$ cat src/rtl/tx_arb_pkg.sv
// Shared types and widths for the UART TX FIFO write arbiter.
package tx_arb_pkg;

    typedef enum logic {
        IDLE = 1'b0,
        SEND = 1'b1
    } state_t;

    localparam int BYTE_IDX_W = 2;
    localparam int LEN_W      = 2;
    localparam int NREQ_MAX   = 8;

endpackage

$ cat src/rtl/tx_arb_pick.sv
// Purpose: combinational winner select over the requester valid vector.
// Latency: zero cycles (pure combinational).
// Backpressure: none; the caller decides when a pick is consumed.
// TX_ARB_ROUND_ROBIN_EN selects round-robin from rr_ptr+1; otherwise lowest index wins.
module tx_arb_pick #(
    parameter int NREQ  = 2,
    parameter int IDX_W = 1
) (
    input  logic [NREQ-1:0]  valid,
    input  logic [IDX_W-1:0] rr_ptr,
    output logic [IDX_W-1:0] winner,
    output logic             found
);

    assign found = |valid;

`ifdef TX_ARB_ROUND_ROBIN_EN
    // Walk offsets downwards so the nearest valid requester after rr_ptr is written last.
    always_comb begin
        int idx;
        winner = '0;
        idx    = 0;
        for (int k = NREQ; k >= 1; k--) begin
            idx = (int'(rr_ptr) + k) % NREQ;
            if (valid[idx]) begin
                winner = IDX_W'(idx);
            end
        end
    end
`else
    logic [IDX_W-1:0] unused_rr_ptr;
    assign unused_rr_ptr = rr_ptr;

    always_comb begin
        winner = '0;
        for (int i = NREQ - 1; i >= 0; i--) begin
            if (valid[i]) begin
                winner = IDX_W'(i);
            end
        end
    end
`endif

endmodule

$ cat src/rtl/tx_write_arbiter.sv
// Purpose: grants one of NREQ requesters and writes its 1-4 bytes little-endian into the TX FIFO.
// Latency: first byte one cycle after grant, ack with the last byte, one dead IDLE cycle per request.
// Backpressure: fifo_full holds the current byte (no write, no advance); arbitration via TX_ARB_ROUND_ROBIN_EN.
module tx_write_arbiter
    import tx_arb_pkg::*;
#(
    parameter int NREQ = 2
) (
    input  logic                  clk,
    input  logic                  rst,
    input  logic [NREQ-1:0]       req_valid,
    input  logic [NREQ-1:0][31:0] req_data,
    input  logic [NREQ-1:0][1:0]  req_len,
    output logic [NREQ-1:0]       req_ack,
    input  logic                  fifo_full,
    output logic                  fifo_wen,
    output logic [7:0]            fifo_wdata,
    output logic                  busy
);

    localparam int IDX_W = $clog2(NREQ);

    state_t                  state_q, state_d;
    logic [IDX_W-1:0]        grant_q, grant_d;
    logic [BYTE_IDX_W-1:0]   byte_idx_q, byte_idx_d;
    logic [IDX_W-1:0]        rr_ptr_q, rr_ptr_d;
    logic [31:0]             data_q, data_d;
    logic [LEN_W-1:0]        len_q, len_d;

    logic [IDX_W-1:0]        winner;
    logic                    found;

    tx_arb_pick #(
        .NREQ  (NREQ),
        .IDX_W (IDX_W)
    ) u_pick (
        .valid  (req_valid),
        .rr_ptr (rr_ptr_q),
        .winner (winner),
        .found  (found)
    );

    always_comb begin
        state_d    = state_q;
        grant_d    = grant_q;
        byte_idx_d = byte_idx_q;
        rr_ptr_d   = rr_ptr_q;
        data_d     = data_q;
        len_d      = len_q;
        fifo_wen   = 1'b0;
        fifo_wdata = 8'h00;
        req_ack    = '0;

        case (state_q)
            IDLE: begin
                if (found) begin
                    data_d     = req_data[winner];
                    len_d      = req_len[winner];
                    grant_d    = winner;
                    byte_idx_d = '0;
                    rr_ptr_d   = winner;
                    state_d    = SEND;
                end
            end
            SEND: begin
                if (!fifo_full) begin
                    fifo_wen   = 1'b1;
                    fifo_wdata = data_q[{byte_idx_q, 3'b000} +: 8];
                    if (byte_idx_q == len_q) begin
                        req_ack[grant_q] = 1'b1;
                        state_d          = IDLE;
                    end else begin
                        byte_idx_d = byte_idx_q + 2'd1;
                    end
                end
            end
            default: state_d = IDLE;
        endcase
    end

    assign busy = (state_q == SEND);

    always_ff @(posedge clk or posedge rst) begin
        if (rst) begin
            state_q    <= IDLE;
            grant_q    <= '0;
            byte_idx_q <= '0;
            rr_ptr_q   <= IDX_W'(NREQ - 1);
            data_q     <= '0;
            len_q      <= '0;
        end else begin
            state_q    <= state_d;
            grant_q    <= grant_d;
            byte_idx_q <= byte_idx_d;
            rr_ptr_q   <= rr_ptr_d;
            data_q     <= data_d;
            len_q      <= len_d;
        end
    end

endmodule

$ cat config.mk
export PLATFORM = ihp-sg13g2
export DESIGN_NAME = tx_write_arbiter
export DESIGN_NICKNAME = d
export VERILOG_FILES = /design/src/rtl/tx_arb_pkg.sv /design/src/rtl/tx_arb_pick.sv /design/src/rtl/tx_write_arbiter.sv
export SDC_FILE = /design/constraint.sdc
export NUM_CORES = 1
export LEC_CHECK = 0
export BUFFER_PORTS_ARGS = -buffer_cell sg13g2_buf_2
export CAP_MARGIN = 20
export CORE_MARGIN = 35
export CORE_UTILIZATION = 49
export DETAILED_ROUTE_END_ITERATION = 8
export GPL_TIMING_DRIVEN = 0
export PLACE_DENSITY = 0.78
export SLEW_MARGIN = 20
export SYNTH_ARGS = -nofsm -noshare
export SYNTH_HDL_FRONTEND = slang
export SYNTH_SLANG_ARGS = --single-unit
export TNS_END_PERCENT = 10
$ cat constraint.sdc
create_clock -name clk -period 1.2 [get_ports clk]
set_input_delay 0 -clock clk [delete_from_list [all_inputs] [get_ports clk]]
set_output_delay 0 -clock clk [all_outputs]
set_load 0.01 [all_outputs]
# ---- After elaboration in Yosys (flattened, before gate mapping)
# Cells that the tools add are included.
dict set report op_classes {
  n_addsub 1
  magnitude_cmp 3
  eq_ne 4
  shifts 1
  muxes 23
  bitwise_logic 1
  reduce_logical 4
}
# cell count
set ops {}
lappend ops {{two-way mux 32 bit} 2}
lappend ops {{variable part select 32 x 6 -> 8 bit} 1}
lappend ops {{two-way mux 2 bit} 8}
lappend ops {{two-way mux 8 bit} 2}
lappend ops {{two-way mux 1 bit} 8}
lappend ops {{inequality test 2 bit, second input constant} 3}
lappend ops {{less-than comparator 1 x 2 -> 1 bit, second input constant} 2}
lappend ops {{one-hot mux 2 bit (2 select lines)} 1}
lappend ops {{AND reduction 3 bit} 1}
lappend ops {{adder 2 x 1 -> 2 bit, second input constant} 1}
lappend ops {{equality test 2 bit} 1}
lappend ops {{one-hot mux 1 bit (2 select lines)} 1}
lappend ops {{AND reduction 2 bit} 1}
lappend ops {{OR reduction 2 bit} 1}
lappend ops {{demux 1 bit (select 1 bit)} 1}
lappend ops {{greater-or-equal comparator 1 bit, second input constant} 1}
lappend ops {{logical AND 1 bit} 1}
lappend ops {{NOT 1 bit} 1}
dict set report word_totals {
  register_bits 38
  input_bits 73
  out_inout_bits 12
  elab_cells 42
}

# ---- Depth between registers and ports, before layout
# Gate-level depths: netlist (run 1).
dict set report logic_depth {
  ltp_word 7
  depth_mapped 5
  depth_no_buf 3
}

# ---- Modules after synthesis
# From an unflattened synthesis (run 1), not the netlist that was laid out.
dict set report unflattened {
  hier_cells 237
  hier_area_um2 4011.6
}
# mod instances cells_each area_per_inst_um2 seq_area_each_um2
set modules_own_cells {}
lappend modules_own_cells {tx_write_arbiter 1 235 3993.5 1910.6}
lappend modules_own_cells {tx_arb_pick 1 2 18.1 0.0}

# ---- Worst setup path before layout (run 1)
# No wires, ideal clock.
dict set report synth_path {
  kind {register to register}
  from {register state_q, in the netlist busy}
  to {register len_q[0]}
  setup_time_ns 0.122
  arrival_time_ns 0.689
  t_required_ns 1.078
  slack_ns 0.389
  stages_incl_launch_ff 5
  path_buffers 2
  synth_period_minus_slack_ns 0.811
  cell_sequence {dfrbpq_1 > nor2_2 > buf_4 > buf_4 > mux2_1}
}
dict set report synth_via {
  elab_chain_len 2
}
# element line_no
set synth_rtl {}
lappend synth_rtl {{start: declaration} tx_write_arbiter.sv:23} ;# state_t state_q, state_d;
lappend synth_rtl {{start signal: assignment} tx_write_arbiter.sv:92} ;# state_q <= state_d;
lappend synth_rtl {{NOT 1 bit (no line)} -}
lappend synth_rtl {{AND reduction 2 bit (no line)} -}
lappend synth_rtl {{end signal: assignment} tx_write_arbiter.sv:97} ;# len_q <= len_d;
lappend synth_rtl {{end: declaration} tx_write_arbiter.sv:28} ;# logic [LEN_W-1:0] len_q, len_d;
# No other way between the ends.
# A chain may end at the register's enable or synchronous reset.

# ---- Worst setup path in the final report (run 1)
dict set report layout_path {
  from {register state_q, in the netlist busy}
  to {register data_q[28]}
}
dict set report layout_via {
  elab_chain_len 2
}
# element line_no
set layout_rtl {}
lappend layout_rtl {{NOT 1 bit (no line)} -}
lappend layout_rtl {{AND reduction 2 bit (no line)} -}
lappend layout_rtl {{end signal: assignment} tx_write_arbiter.sv:96} ;# data_q <= data_d;
lappend layout_rtl {{end: declaration} tx_write_arbiter.sv:27} ;# logic [31:0] data_q, data_d;
# No other way between the ends.

==> impl_summary.txt, run 1 <==
----------------------------------------------------
[Synth]
  Synthesized netlist cell count ... 158
  Synth Register Bits ... 38
  Netlist area before placement ... 4010 um2
  Post-synthesis sequential area ratio ... 46.5%
  Synthesized Nets ... 231
  Average footprint of a synthesized cell ... 25.4 um2
  Synthesis warning total ... 1
  Count of different cell masters after synthesis ... 20

[Critical path]
  Capture instance of the worst register-to-register path ... data_q[28]
  Crit Path Class ... reg -> reg
  Sort of element at the start of the critical path ... flip-flop
  Biggest fanout along the worst timing path ... 8
  Cell count of the worst reg-to-reg path ... 5
  WP data required ... 1.31 ns
  Arr. time, crit path ... 1.23 ns
  Worst reg2reg startpoint ... busy
  Timing startpoint of the critical path ... busy
  Type of element capturing the critical path ... flip-flop
  Setup slack on the worst flop-to-flop path ... 0.08 ns

[Clocking]
  Clock input transition at the sequential cells of the worst setup and hold paths ... 0.04 ns
  Number of buffers inserted during clock tree synthesis ... 9
  Insertion delay to the later sink of the worst-skew pair ... 0.22 ns
  Maximum clock path buffer count ... 2
  Library cell used as clock root buffer ... buf_4
  H-tree level count ... 3
  # clock sinks ... 38
  Clock tree from TritonCTS ... done

[Floorplanning]
  Die outline area ... 25700 um2
  Initial Util ... 51.1%
  Boundary pin count ... 85
  Row Count ... 23
  Tap cell count ... 0
  Core region area ... 7850 um2
  Horizontal die dimension ... 160 um
  Y dimension of the die ... 160 um

[Finish]
  Fin area ... 5070 um2
  Final core occ ... 64.6%
  Area growth, synth to finish ... 26.5%
  Share of post-route cells with drive strength above 1 ... 42.6%
  ANT cells ... 0
  Total Nets Final ... 343

[Route]
  Antenna violation net count after detailed routing ... 0
  Vias per inst ... 5.77
  DRC viols ... 0
  Routed wire per std cell ... 37.5 um
  Iteration-0 DRC count of the detailed router ... 54
  Count of vias placed by the detailed router ... 1559
  Routed Wire Length ... 10100 um
  TritonRoute pass-1 iters ... 4

[Timing]
  Setup Viol. Count Final ... 0
  Total negative setup slack ... 0 ns
  Relative slew slack ... 86.8%
  Slew at the pin closest to its max-slew limit ... 0.330 ns
  Fin. Hold Viols ... 0
  Pins over their fanout limit ... 0
  Unrepaired setup endpoints after global routing ... no
  Final critical-path share of the clock period ... 93.5%
  Final Slew Violations ... 0
  Post-route minimum period ... 1.12 ns
  Upper clock frequency limit ... 892 MHz
  Fin Clk Skew ... 0.00227 ns

[Run status]
  Result of the run ... finished clean

[Pwr]
  IR drop worst, VDD ... 7.07 mV
  Leak Pwr ... 217 nW
  Switching pwr ... 1.11 mW
  Combinational group share of total power ... 33.3%
  Internal power ... 3.97 mW
  Clock power share ... 11.1%
  Ratio of total power to cell area ... 1000 nW/um2
  Final Power ... 5.08 mW
  Sequential fraction of design power ... 55.6%
  Net Sw Frac ... 21.8%

[Global routing]
  Number of antenna violations at the first check in global routing ... 0
  First-pass GRT wire length ... 14100 um
  Number of global-route vias before repair ... 1741
  Pin count of the biggest net entering global routing ... 9
  Total grt overflow ... 0
  Overall Global Routing Usage ... 5.20%

[Min path]
  Terminating pin of the worst hold path ... busy
  Path class of the lowest-slack min-delay path ... in -> reg
  Hold path startpoint ... fifo_full
  Worst Hold Depth ... 3

[Job]
  Max-capacitance violation count ... 0

[Placement]
  Cell area reported after detailed placement ... 4880 um2
  Final HPWL DP ... 8510 um
  Count of input and output buffers ... 84
  Final weighted congestion in routability-driven placement ... 0.549

----------------------------------------------------
-- Yosys cell counts (all sizes together) --
master / instances / area [um2]
inv: 3 / 16.3
a221oi: 2 / 29.0
dfrbpq: 38 / 1860
a21oi: 3 / 27.2
mux4: 8 / 305
o21ai: 1 / 9.07
nand2b: 1 / 9.07
xor2: 2 / 29.0
nor2: 2 / 21.8
nor2b: 5 / 49.0
and2: 10 / 90.7
nand3b: 1 / 12.7
buf: 11 / 265
mux2: 69 / 1260
nor4: 2 / 21.8
-- area by class of cell --
cell class,count,area [um2]
Timing Repair Buffer,101,920
Buffer,11,265
Clock inverter,2,10.9
Sequential cell,38,1860
Clock buffer,9,131
Fill cell,370,2780
Multi-Input combinational cell,106,1860
Inverter,3,16.3
-- cell usage in the layout (no fill, tap or decap), types with 3 or more instances in the layout --
master and instances:
mux2_2 4, and2_1 10, buf_2 86, buf_1 12, a21oi_1 3, dfrbpq_1 37, nor2b_1 4, inv_1 5
mux4_1 8, buf_4 16, mux2_1 65, buf_16 3
-- what timing repair did --
action | in CTS | in global routing
setup endpoints to repair | 6 | 7
gates resized for setup | 3 | 3
hold buffers | 2 | 0
setup buffers | 0 | 0
hold endpoints to repair | 1 | 0
-- critical path, cell delays in order (launching register included) --
cell      delay [ns]
dfrbpq_1        0.23
nor2_2          0.07
buf_4           0.13
buf_4           0.12
buf_1           0.23
mux2_1          0.22
-- registers in the layout (all words and copies together) (netlist names) --
register / count
data_q: 32
len_q: 2
grant_q: 1
byte_idx_q: 2
busy: 1
-- per-stage QoR --
step / hold slack, ns / setup slack, ns / instances
final: 0.0193 / 0.0785 / 270
after CTS: 0.0131 / 0.0109 / 270
after global routing: 0.0280 / 0.00808 / 270
after global placement: 0.164 / 0.0180 / 242
after detailed placement: 0.167 / 0.0545 / 257
after floorplan: 0.0760 / 0.331 / 158
-- kinds of logic (layout without fill, tap and decap cells) --
| logic type | after synthesis | count (layout) | synth area share (%) |
|---|---|---|---|
| muxes | 77 | 77 | 39.0 |
| DFF | 38 | 38 | 46.5 |
| and+or+nand+nor | 21 | 21 | 5.12 |
| buffers and inverters | 14 | 126 | 7.02 |
| AOI/OAI and AO/OA | 6 | 6 | 1.63 |
| xor gates and xnor gates | 2 | 2 | 0.725 |
-- how the worst max path moves through the flow --
| stage | endpoint | slack (ns) |
|---|---|---|
| finish | data_q[28] | 0.08 |
| global route | len_q[0] | 0.008 |
| CTS | fifo_wdata[3] | 0.01 |
| detailed placement | data_q[27] | 0.05 |
| global placement | data_q[20] | 0.02 |
| floorplan | busy | 0.33 |
-- power groups by stage --
stage,sequential (mW),clock [mW],combinational [mW]
6_report,2.82,0.566,1.69
5_1_grt,2.87,0.617,1.82
4_1_cts,2.83,0.573,1.71
3_5_place_dp,2.85,0,1.67
3_3_place_gp,2.83,0,1.58
2_1_floorplan,2.75,0,1.23
-- per-layer routing --
layer,vias up,wire length [um],track usage (%)
Metal4,0,64,0
Metal2,705,5120,11.8
Metal3,8,4930,9.20
Metal1,846,-,-
Metal5,-,0,0
(Power assumes the default switching activity.)
==> run 2: changes to the inputs <==
--- a/config.mk
+++ b/config.mk
@@ -8,10 +8,10 @@
 export BUFFER_PORTS_ARGS = -buffer_cell sg13g2_buf_2
 export CAP_MARGIN = 20
 export CORE_MARGIN = 35
-export CORE_UTILIZATION = 49
+export CORE_UTILIZATION = 45
 export DETAILED_ROUTE_END_ITERATION = 8
 export GPL_TIMING_DRIVEN = 0
-export PLACE_DENSITY = 0.78
+export PLACE_DENSITY = 0.73
 export SLEW_MARGIN = 20
 export SYNTH_ARGS = -nofsm -noshare
 export SYNTH_HDL_FRONTEND = slang
==> impl_summary.txt, run 2 (synthesis gave the netlist of run 1 again) <==
----------------------------------------------------
[Run status]
  Result of the run ... finished clean

[Clocking]
  # clock sinks ... 38
  Clock input transition at the sequential cells of the worst setup and hold paths ... 0.04 ns
  Maximum clock path buffer count ... 2
  Insertion delay to the later sink of the worst-skew pair ... 0.22 ns
  Clock tree from TritonCTS ... done
  Number of setup buffers added after CTS ... 0
  H-tree level count ... 3
  Library cell used as clock root buffer ... buf_4
  Number of buffers inserted during clock tree synthesis ... 9

[Placement]
  Placed Cells ... 257
  Final HPWL DP ... 8380 um
  Final weighted congestion in routability-driven placement ... 0.568
  Post-Place Worst Slack ... 0.0513 ns
  Count of input and output buffers ... 84

[Floorplanning]
  Row Count ... 24
  Core region area ... 8530 um2
  Tap cell count ... 0
  Horizontal die dimension ... 164 um
  Die outline area ... 27000 um2
  Boundary pin count ... 85
  Y dimension of the die ... 164 um
  Initial Util ... 46.9%

[Route]
  Count of vias placed by the detailed router ... 1583
  TritonRoute pass-1 iters ... 4
  Antenna violation net count after detailed routing ... 0
  Length of routed Metal4 wiring ... 132 um
  Wire length on Metal2 ... 4980 um
  Routed wire per std cell ... 36.9 um
  Metal3 Wirelength ... 4890 um
  Vias per inst ... 5.84
  DRC viols ... 0
  Routed Wire Length ... 10000 um
  Iteration-0 DRC count of the detailed router ... 60

[Finish]
  Sequential Area ... 1860 um2
  Flip-flop count of the largest register, all copies and words added ... 32
  Multi-input gate area ... 1870 um2
  Area growth, synth to finish ... 27.2%
  Total Nets Final ... 344
  Final cell count without fillers ... 271
  Share of post-route cells with drive strength above 1 ... 42.8%
  Most common cell after layout, fill and taps aside ... buf_2
  Filler Cells Inserted ... 439
  Commonest non-fill, non-tap cells in the layout ... buf_2 (86), mux2_1 (65), dfrbpq_1 (37)
  Largest regs ... data_q x32, byte_idx_q x2, len_q x2
  ANT cells ... 0
  Biggest register ... data_q

[Critical path]
  Biggest fanout along the worst timing path ... 8
  Arr. time, crit path ... 1.12 ns
  Top cell by count, worst path ... buf_4
  Type of element capturing the critical path ... output pin
  Dominant delay contributor by cell family on the critical path ... buffers and inverters
  Sort of element at the start of the critical path ... flip-flop
  Cell-by-cell trace of the critical path ... buf_4 > buf_4 > mux4_1 > and2_1 > buf_2
  Crit-path max cell delay ... 0.24 ns
  Critical-path top delay cell ... mux4_1
  Combined buffer and inverter count along the critical path ... 3
  WP data required ... 1.20 ns
  Crit Path Class ... reg -> out

[Timing]
  Setup Viol. Count Final ... 0
  Total negative setup slack ... 0 ns
  Fin. Hold Viols ... 0
  Relative slew slack ... 87.2%
  Final Slew Violations ... 0
  Upper clock frequency limit ... 894 MHz
  Pins over their fanout limit ... 0
  Fin Clk Skew ... 0.00267 ns
  Unrepaired setup endpoints after global routing ... no
  Slew at the pin closest to its max-slew limit ... 0.322 ns
  Final critical-path setup slack ... 0.0809 ns
  Post-route minimum period ... 1.12 ns
  Final critical-path share of the clock period ... 93.3%

[Global routing]
  Number of global-route vias before repair ... 1730
  Number of antenna violations at the first check in global routing ... 0
  Total grt overflow ... 0
  Overall Global Routing Usage ... 5.07%
  Pin count of the biggest net entering global routing ... 9
  First-pass GRT wire length ... 14000 um

[Pwr]
  Leak Pwr ... 255 nW
  IR drop worst, VDD ... 6.88 mV
  Final Power ... 5.07 mW
  Ratio of total power to cell area ... 995 nW/um2

[Job]
  Max-capacitance violation count ... 0

[Min path]
  Path class of the lowest-slack min-delay path ... in -> reg

----------------------------------------------------
[run 2: cell count changes in the layout (fill, tap and decap cells not counted)]
cell           previous run  this run
nor4_2                    0         1
dlygate4sd3_1             2         3
nor4_1                    2         1
[run 2: per-stage QoR]
stage / hold WS, ns / utilization [%] / area [um2]
after CTS: 0.000363 / 59.3 / 5060
final: 0.0223 / 59.7 / 5100
after floorplan: 0.0760 / - / 4010
after global routing: 0.0194 / 59.7 / 5100
after detailed placement: 0.172 / 57.1 / 4880
after global placement: 0.164 / 55.9 / 4770
[run 2: final timing paths]
| kind | slack [ns] | endpoint | cells after the start | start |
|---|---|---|---|---|
| setup / recovery | 0.08 | fifo_wdata[3] | 5 | byte_idx_q[0] |
| hold reg to reg | 0.32 | data_q[12] | 1 | data_q[12] |
| hold / removal | 0.02 | busy | 3 | req_valid[1] |
| setup reg to reg | 0.09 | data_q[9] | 5 | busy |
| min in group asynchronous | 0.23 | data_q[27] | 3 | rst |
| max in group asynchronous | 0.68 | data_q[11] | 4 | rst |
[run 2: layout make-up]
cell class,count,area share [%]
buffer,11,5.20
clock buffer,9,2.56
clock inverter,2,0.214
inverter,3,0.320
multi-input combinational,106,36.8
sequential,38,36.6
timing repair buffer,102,18.4
[run 2: per-layer routing]
| layer | global-route usage [%] | vias to the layer above | share of wire (%) |
|---|---|---|---|
| Metal1 | - | 847 | - |
| Metal2 | 11.8 | 721 | 50 |
| Metal3 | 8.80 | 15 | 49 |
| Metal4 | 0 | 0 | 1.3 |
| Metal5 | 0 | - | 0 |
[run 2: timing repair]
action,4_1_cts,5_1_grt
resized for setup,3,4
hold endpoints to repair,1,1
hold buffers,2,1
cloned,0,0
endpoints found under the setup margin,6,8
[run 2: worst min-delay path, delay by kind of cell]
kind	cells	cell delay, ns
AND/OR/NAND/NOR	1	0.05
AO/OA/AOI/OAI	1	0.07
buffers and inverters	1	0.07
[run 2: power breakdown]
group	switching (mW)	internal, mW	total [mW]
clock	0.280	0.279	0.559
sequential	0.242	2.57	2.82
combinational	0.571	1.13	1.70
total	1.09	3.98	5.07
==> run 3: changes to the inputs <==
--- a/config.mk
+++ b/config.mk
@@ -8,10 +8,10 @@
 export BUFFER_PORTS_ARGS = -buffer_cell sg13g2_buf_2
 export CAP_MARGIN = 20
 export CORE_MARGIN = 35
-export CORE_UTILIZATION = 45
+export CORE_UTILIZATION = 51
 export DETAILED_ROUTE_END_ITERATION = 8
 export GPL_TIMING_DRIVEN = 0
-export PLACE_DENSITY = 0.73
+export PLACE_DENSITY = 0.81
 export SLEW_MARGIN = 20
 export SYNTH_ARGS = -nofsm -noshare
 export SYNTH_HDL_FRONTEND = slang
==> impl_summary.txt, run 3 (synthesis gave the netlist of run 1 again) <==
----------------------------------------------------
[Critical path]
  Biggest fanout along the worst timing path ... 8
  Crit Path Class ... reg -> reg
  Worst reg2reg startpoint ... busy
  Setup slack on the worst flop-to-flop path ... 0.07 ns
  Crit-path max cell delay ... 0.25 ns
  Sort of element at the start of the critical path ... flip-flop
  Cell-by-cell trace of the critical path ... nor2_2 > buf_4 > buf_4 > buf_1 > mux2_1
  WP data required ... 1.31 ns
  Critical-path top delay cell ... buf_1
  Type of element capturing the critical path ... flip-flop
  Cell count of the worst reg-to-reg path ... 5
  Arr. time, crit path ... 1.24 ns
  Top cell by count, worst path ... buf_4
  Capture instance of the worst register-to-register path ... data_q[13]

[Timing]
  Post-route minimum period ... 1.13 ns
  Upper clock frequency limit ... 883 MHz
  Relative slew slack ... 87.7%
  Final critical-path share of the clock period ... 94.4%
  Fin. Hold Viols ... 0
  Unrepaired setup endpoints after global routing ... no
  Pins over their fanout limit ... 0
  Slew at the pin closest to its max-slew limit ... 0.308 ns
  Setup Viol. Count Final ... 0
  Total negative setup slack ... 0 ns
  Fin Clk Skew ... 0.00323 ns
  Final Slew Violations ... 0
  Worst hold slack across all endpoints ... 0.00592 ns
  Final critical-path setup slack ... 0.0675 ns

[Placement]
  Final HPWL DP ... 8220 um
  Final weighted congestion in routability-driven placement ... 0.562
  Post-Place Worst Slack ... 0.0641 ns
  Cell area reported after detailed placement ... 4870 um2
  Placed Cells ... 256
  Count of input and output buffers ... 84

[Route]
  Routed wire per std cell ... 36.4 um
  Routed Wire Length ... 9790 um
  DRC viols ... 0
  TritonRoute pass-1 iters ... 4
  Iteration-0 DRC count of the detailed router ... 64
  Antenna violation net count after detailed routing ... 0
  Count of vias placed by the detailed router ... 1567
  Vias per inst ... 5.83

[Clocking]
  Library cell used as clock root buffer ... buf_4
  Clock tree from TritonCTS ... done
  # clock sinks ... 38
  Insertion delay to the later sink of the worst-skew pair ... 0.22 ns
  Clock input transition at the sequential cells of the worst setup and hold paths ... 0.04 ns
  Maximum clock path buffer count ... 2
  Number of buffers inserted during clock tree synthesis ... 9
  H-tree level count ... 3

[Global routing]
  Number of antenna violations at the first check in global routing ... 0
  Pin count of the biggest net entering global routing ... 9
  Overall Global Routing Usage ... 5.14%
  First-pass GRT wire length ... 13800 um
  Number of global-route vias before repair ... 1706
  Total grt overflow ... 0

[Floorplanning]
  Boundary pin count ... 85
  Die outline area ... 25200 um2
  Initial Util ... 54.5%
  Core region area ... 7340 um2
  Horizontal die dimension ... 159 um
  Row Count ... 22
  Tap cell count ... 0
  Y dimension of the die ... 159 um

[Finish]
  Filler Cells Inserted ... 334
  Commonest non-fill, non-tap cells in the layout ... buf_2 (86), mux2_1 (65), dfrbpq_1 (37)
  Final cell count without fillers ... 269
  ANT cells ... 0
  Largest regs ... data_q x32, byte_idx_q x2, len_q x2
  Final core occ ... 69.1%
  Most common cell after layout, fill and taps aside ... buf_2
  Share of post-route cells with drive strength above 1 ... 43.1%
  Area growth, synth to finish ... 26.6%
  Fin area ... 5070 um2
  Total Nets Final ... 342
  Flip-flop count of the largest register, all copies and words added ... 32
  Biggest register ... data_q

[Pwr]
  Leak Pwr ... 184 nW
  Sequential fraction of design power ... 55.6%
  Combinational group share of total power ... 33.4%
  IR drop worst, VDD ... 9.36 mV
  Net Sw Frac ... 21.6%
  Clock power share ... 11.0%
  Switching pwr ... 1.10 mW
  Ratio of total power to cell area ... 999 nW/um2
  Final Power ... 5.07 mW
  Internal power ... 3.97 mW

[Job]
  Max-capacitance violation count ... 0

[Min path]
  Path class of the lowest-slack min-delay path ... in -> reg
  Hold path startpoint ... fifo_full
  Terminating pin of the worst hold path ... busy
  Worst Hold Depth ... 3

[Run status]
  Result of the run ... finished clean

----------------------------------------------------
run 3: changes by cell type in the layout (fill, tap and decap cells not counted), sizes merged:
cell         before  now
buf             119  118
dlygate4sd3       3    2
run 3: worst max path at each step:
stage | start | to | slack, ns | depth (start not counted)
after global routing | busy | data_q[6] | 0.006 | 5
after global placement | rst | byte_idx_q[0] | 0.05 | 2
after CTS | byte_idx_q[0] | fifo_wdata[3] | 0.008 | 5
after detailed placement | busy | data_q[13] | 0.06 | 5
after floorplan | rst | busy | 0.33 | 1
final | busy | data_q[13] | 0.07 | 5
run 3: metal layers:
layer   vias to the layer above  wire length, um  track usage (%)
Metal1                      840                -                -
Metal2                      709             4840             11.9
Metal3                       18             4850             8.99
Metal4                        0              100                0
Metal5                        -                0                0
run 3: final cells by class:
class | count | area, um2 | area share, %
multi-input combinational | 106 | 1870 | 36.9
sequential | 38 | 1860 | 36.7
timing repair buffer | 100 | 913 | 18.0
buffer | 11 | 265 | 5.22
clock buffer | 9 | 131 | 2.58
inverter | 3 | 16.3 | 0.322
clock inverter | 2 | 10.9 | 0.215
run 3: what timing repair did:
item,in CTS,in global routing
setup buffers,0,0
endpoints found under the hold margin,1,0
hold buffers,2,0
gates resized for setup,3,4
setup endpoints to repair,5,9
run 3: power by group through the flow:
| stage | Sequential [mW] | Clock (mW) | Combinational, mW |
|---|---|---|---|
| floorplan | 2.75 | 0 | 1.23 |
| global placement | 2.83 | 0 | 1.57 |
| detailed placement | 2.84 | 0 | 1.65 |
| CTS | 2.82 | 0.569 | 1.69 |
| global route | 2.87 | 0.620 | 1.82 |
| finish | 2.82 | 0.557 | 1.69 |
run 3: worst max-delay path: cells and delay by family (launching register included):
| kind | cells | cell delay, ns |
|---|---|---|
| flip-flops | 1 | 0.23 |
| AND/OR/NAND/NOR | 1 | 0.08 |
| buffers and inverters | 3 | 0.49 |
| multiplexers | 1 | 0.22 |
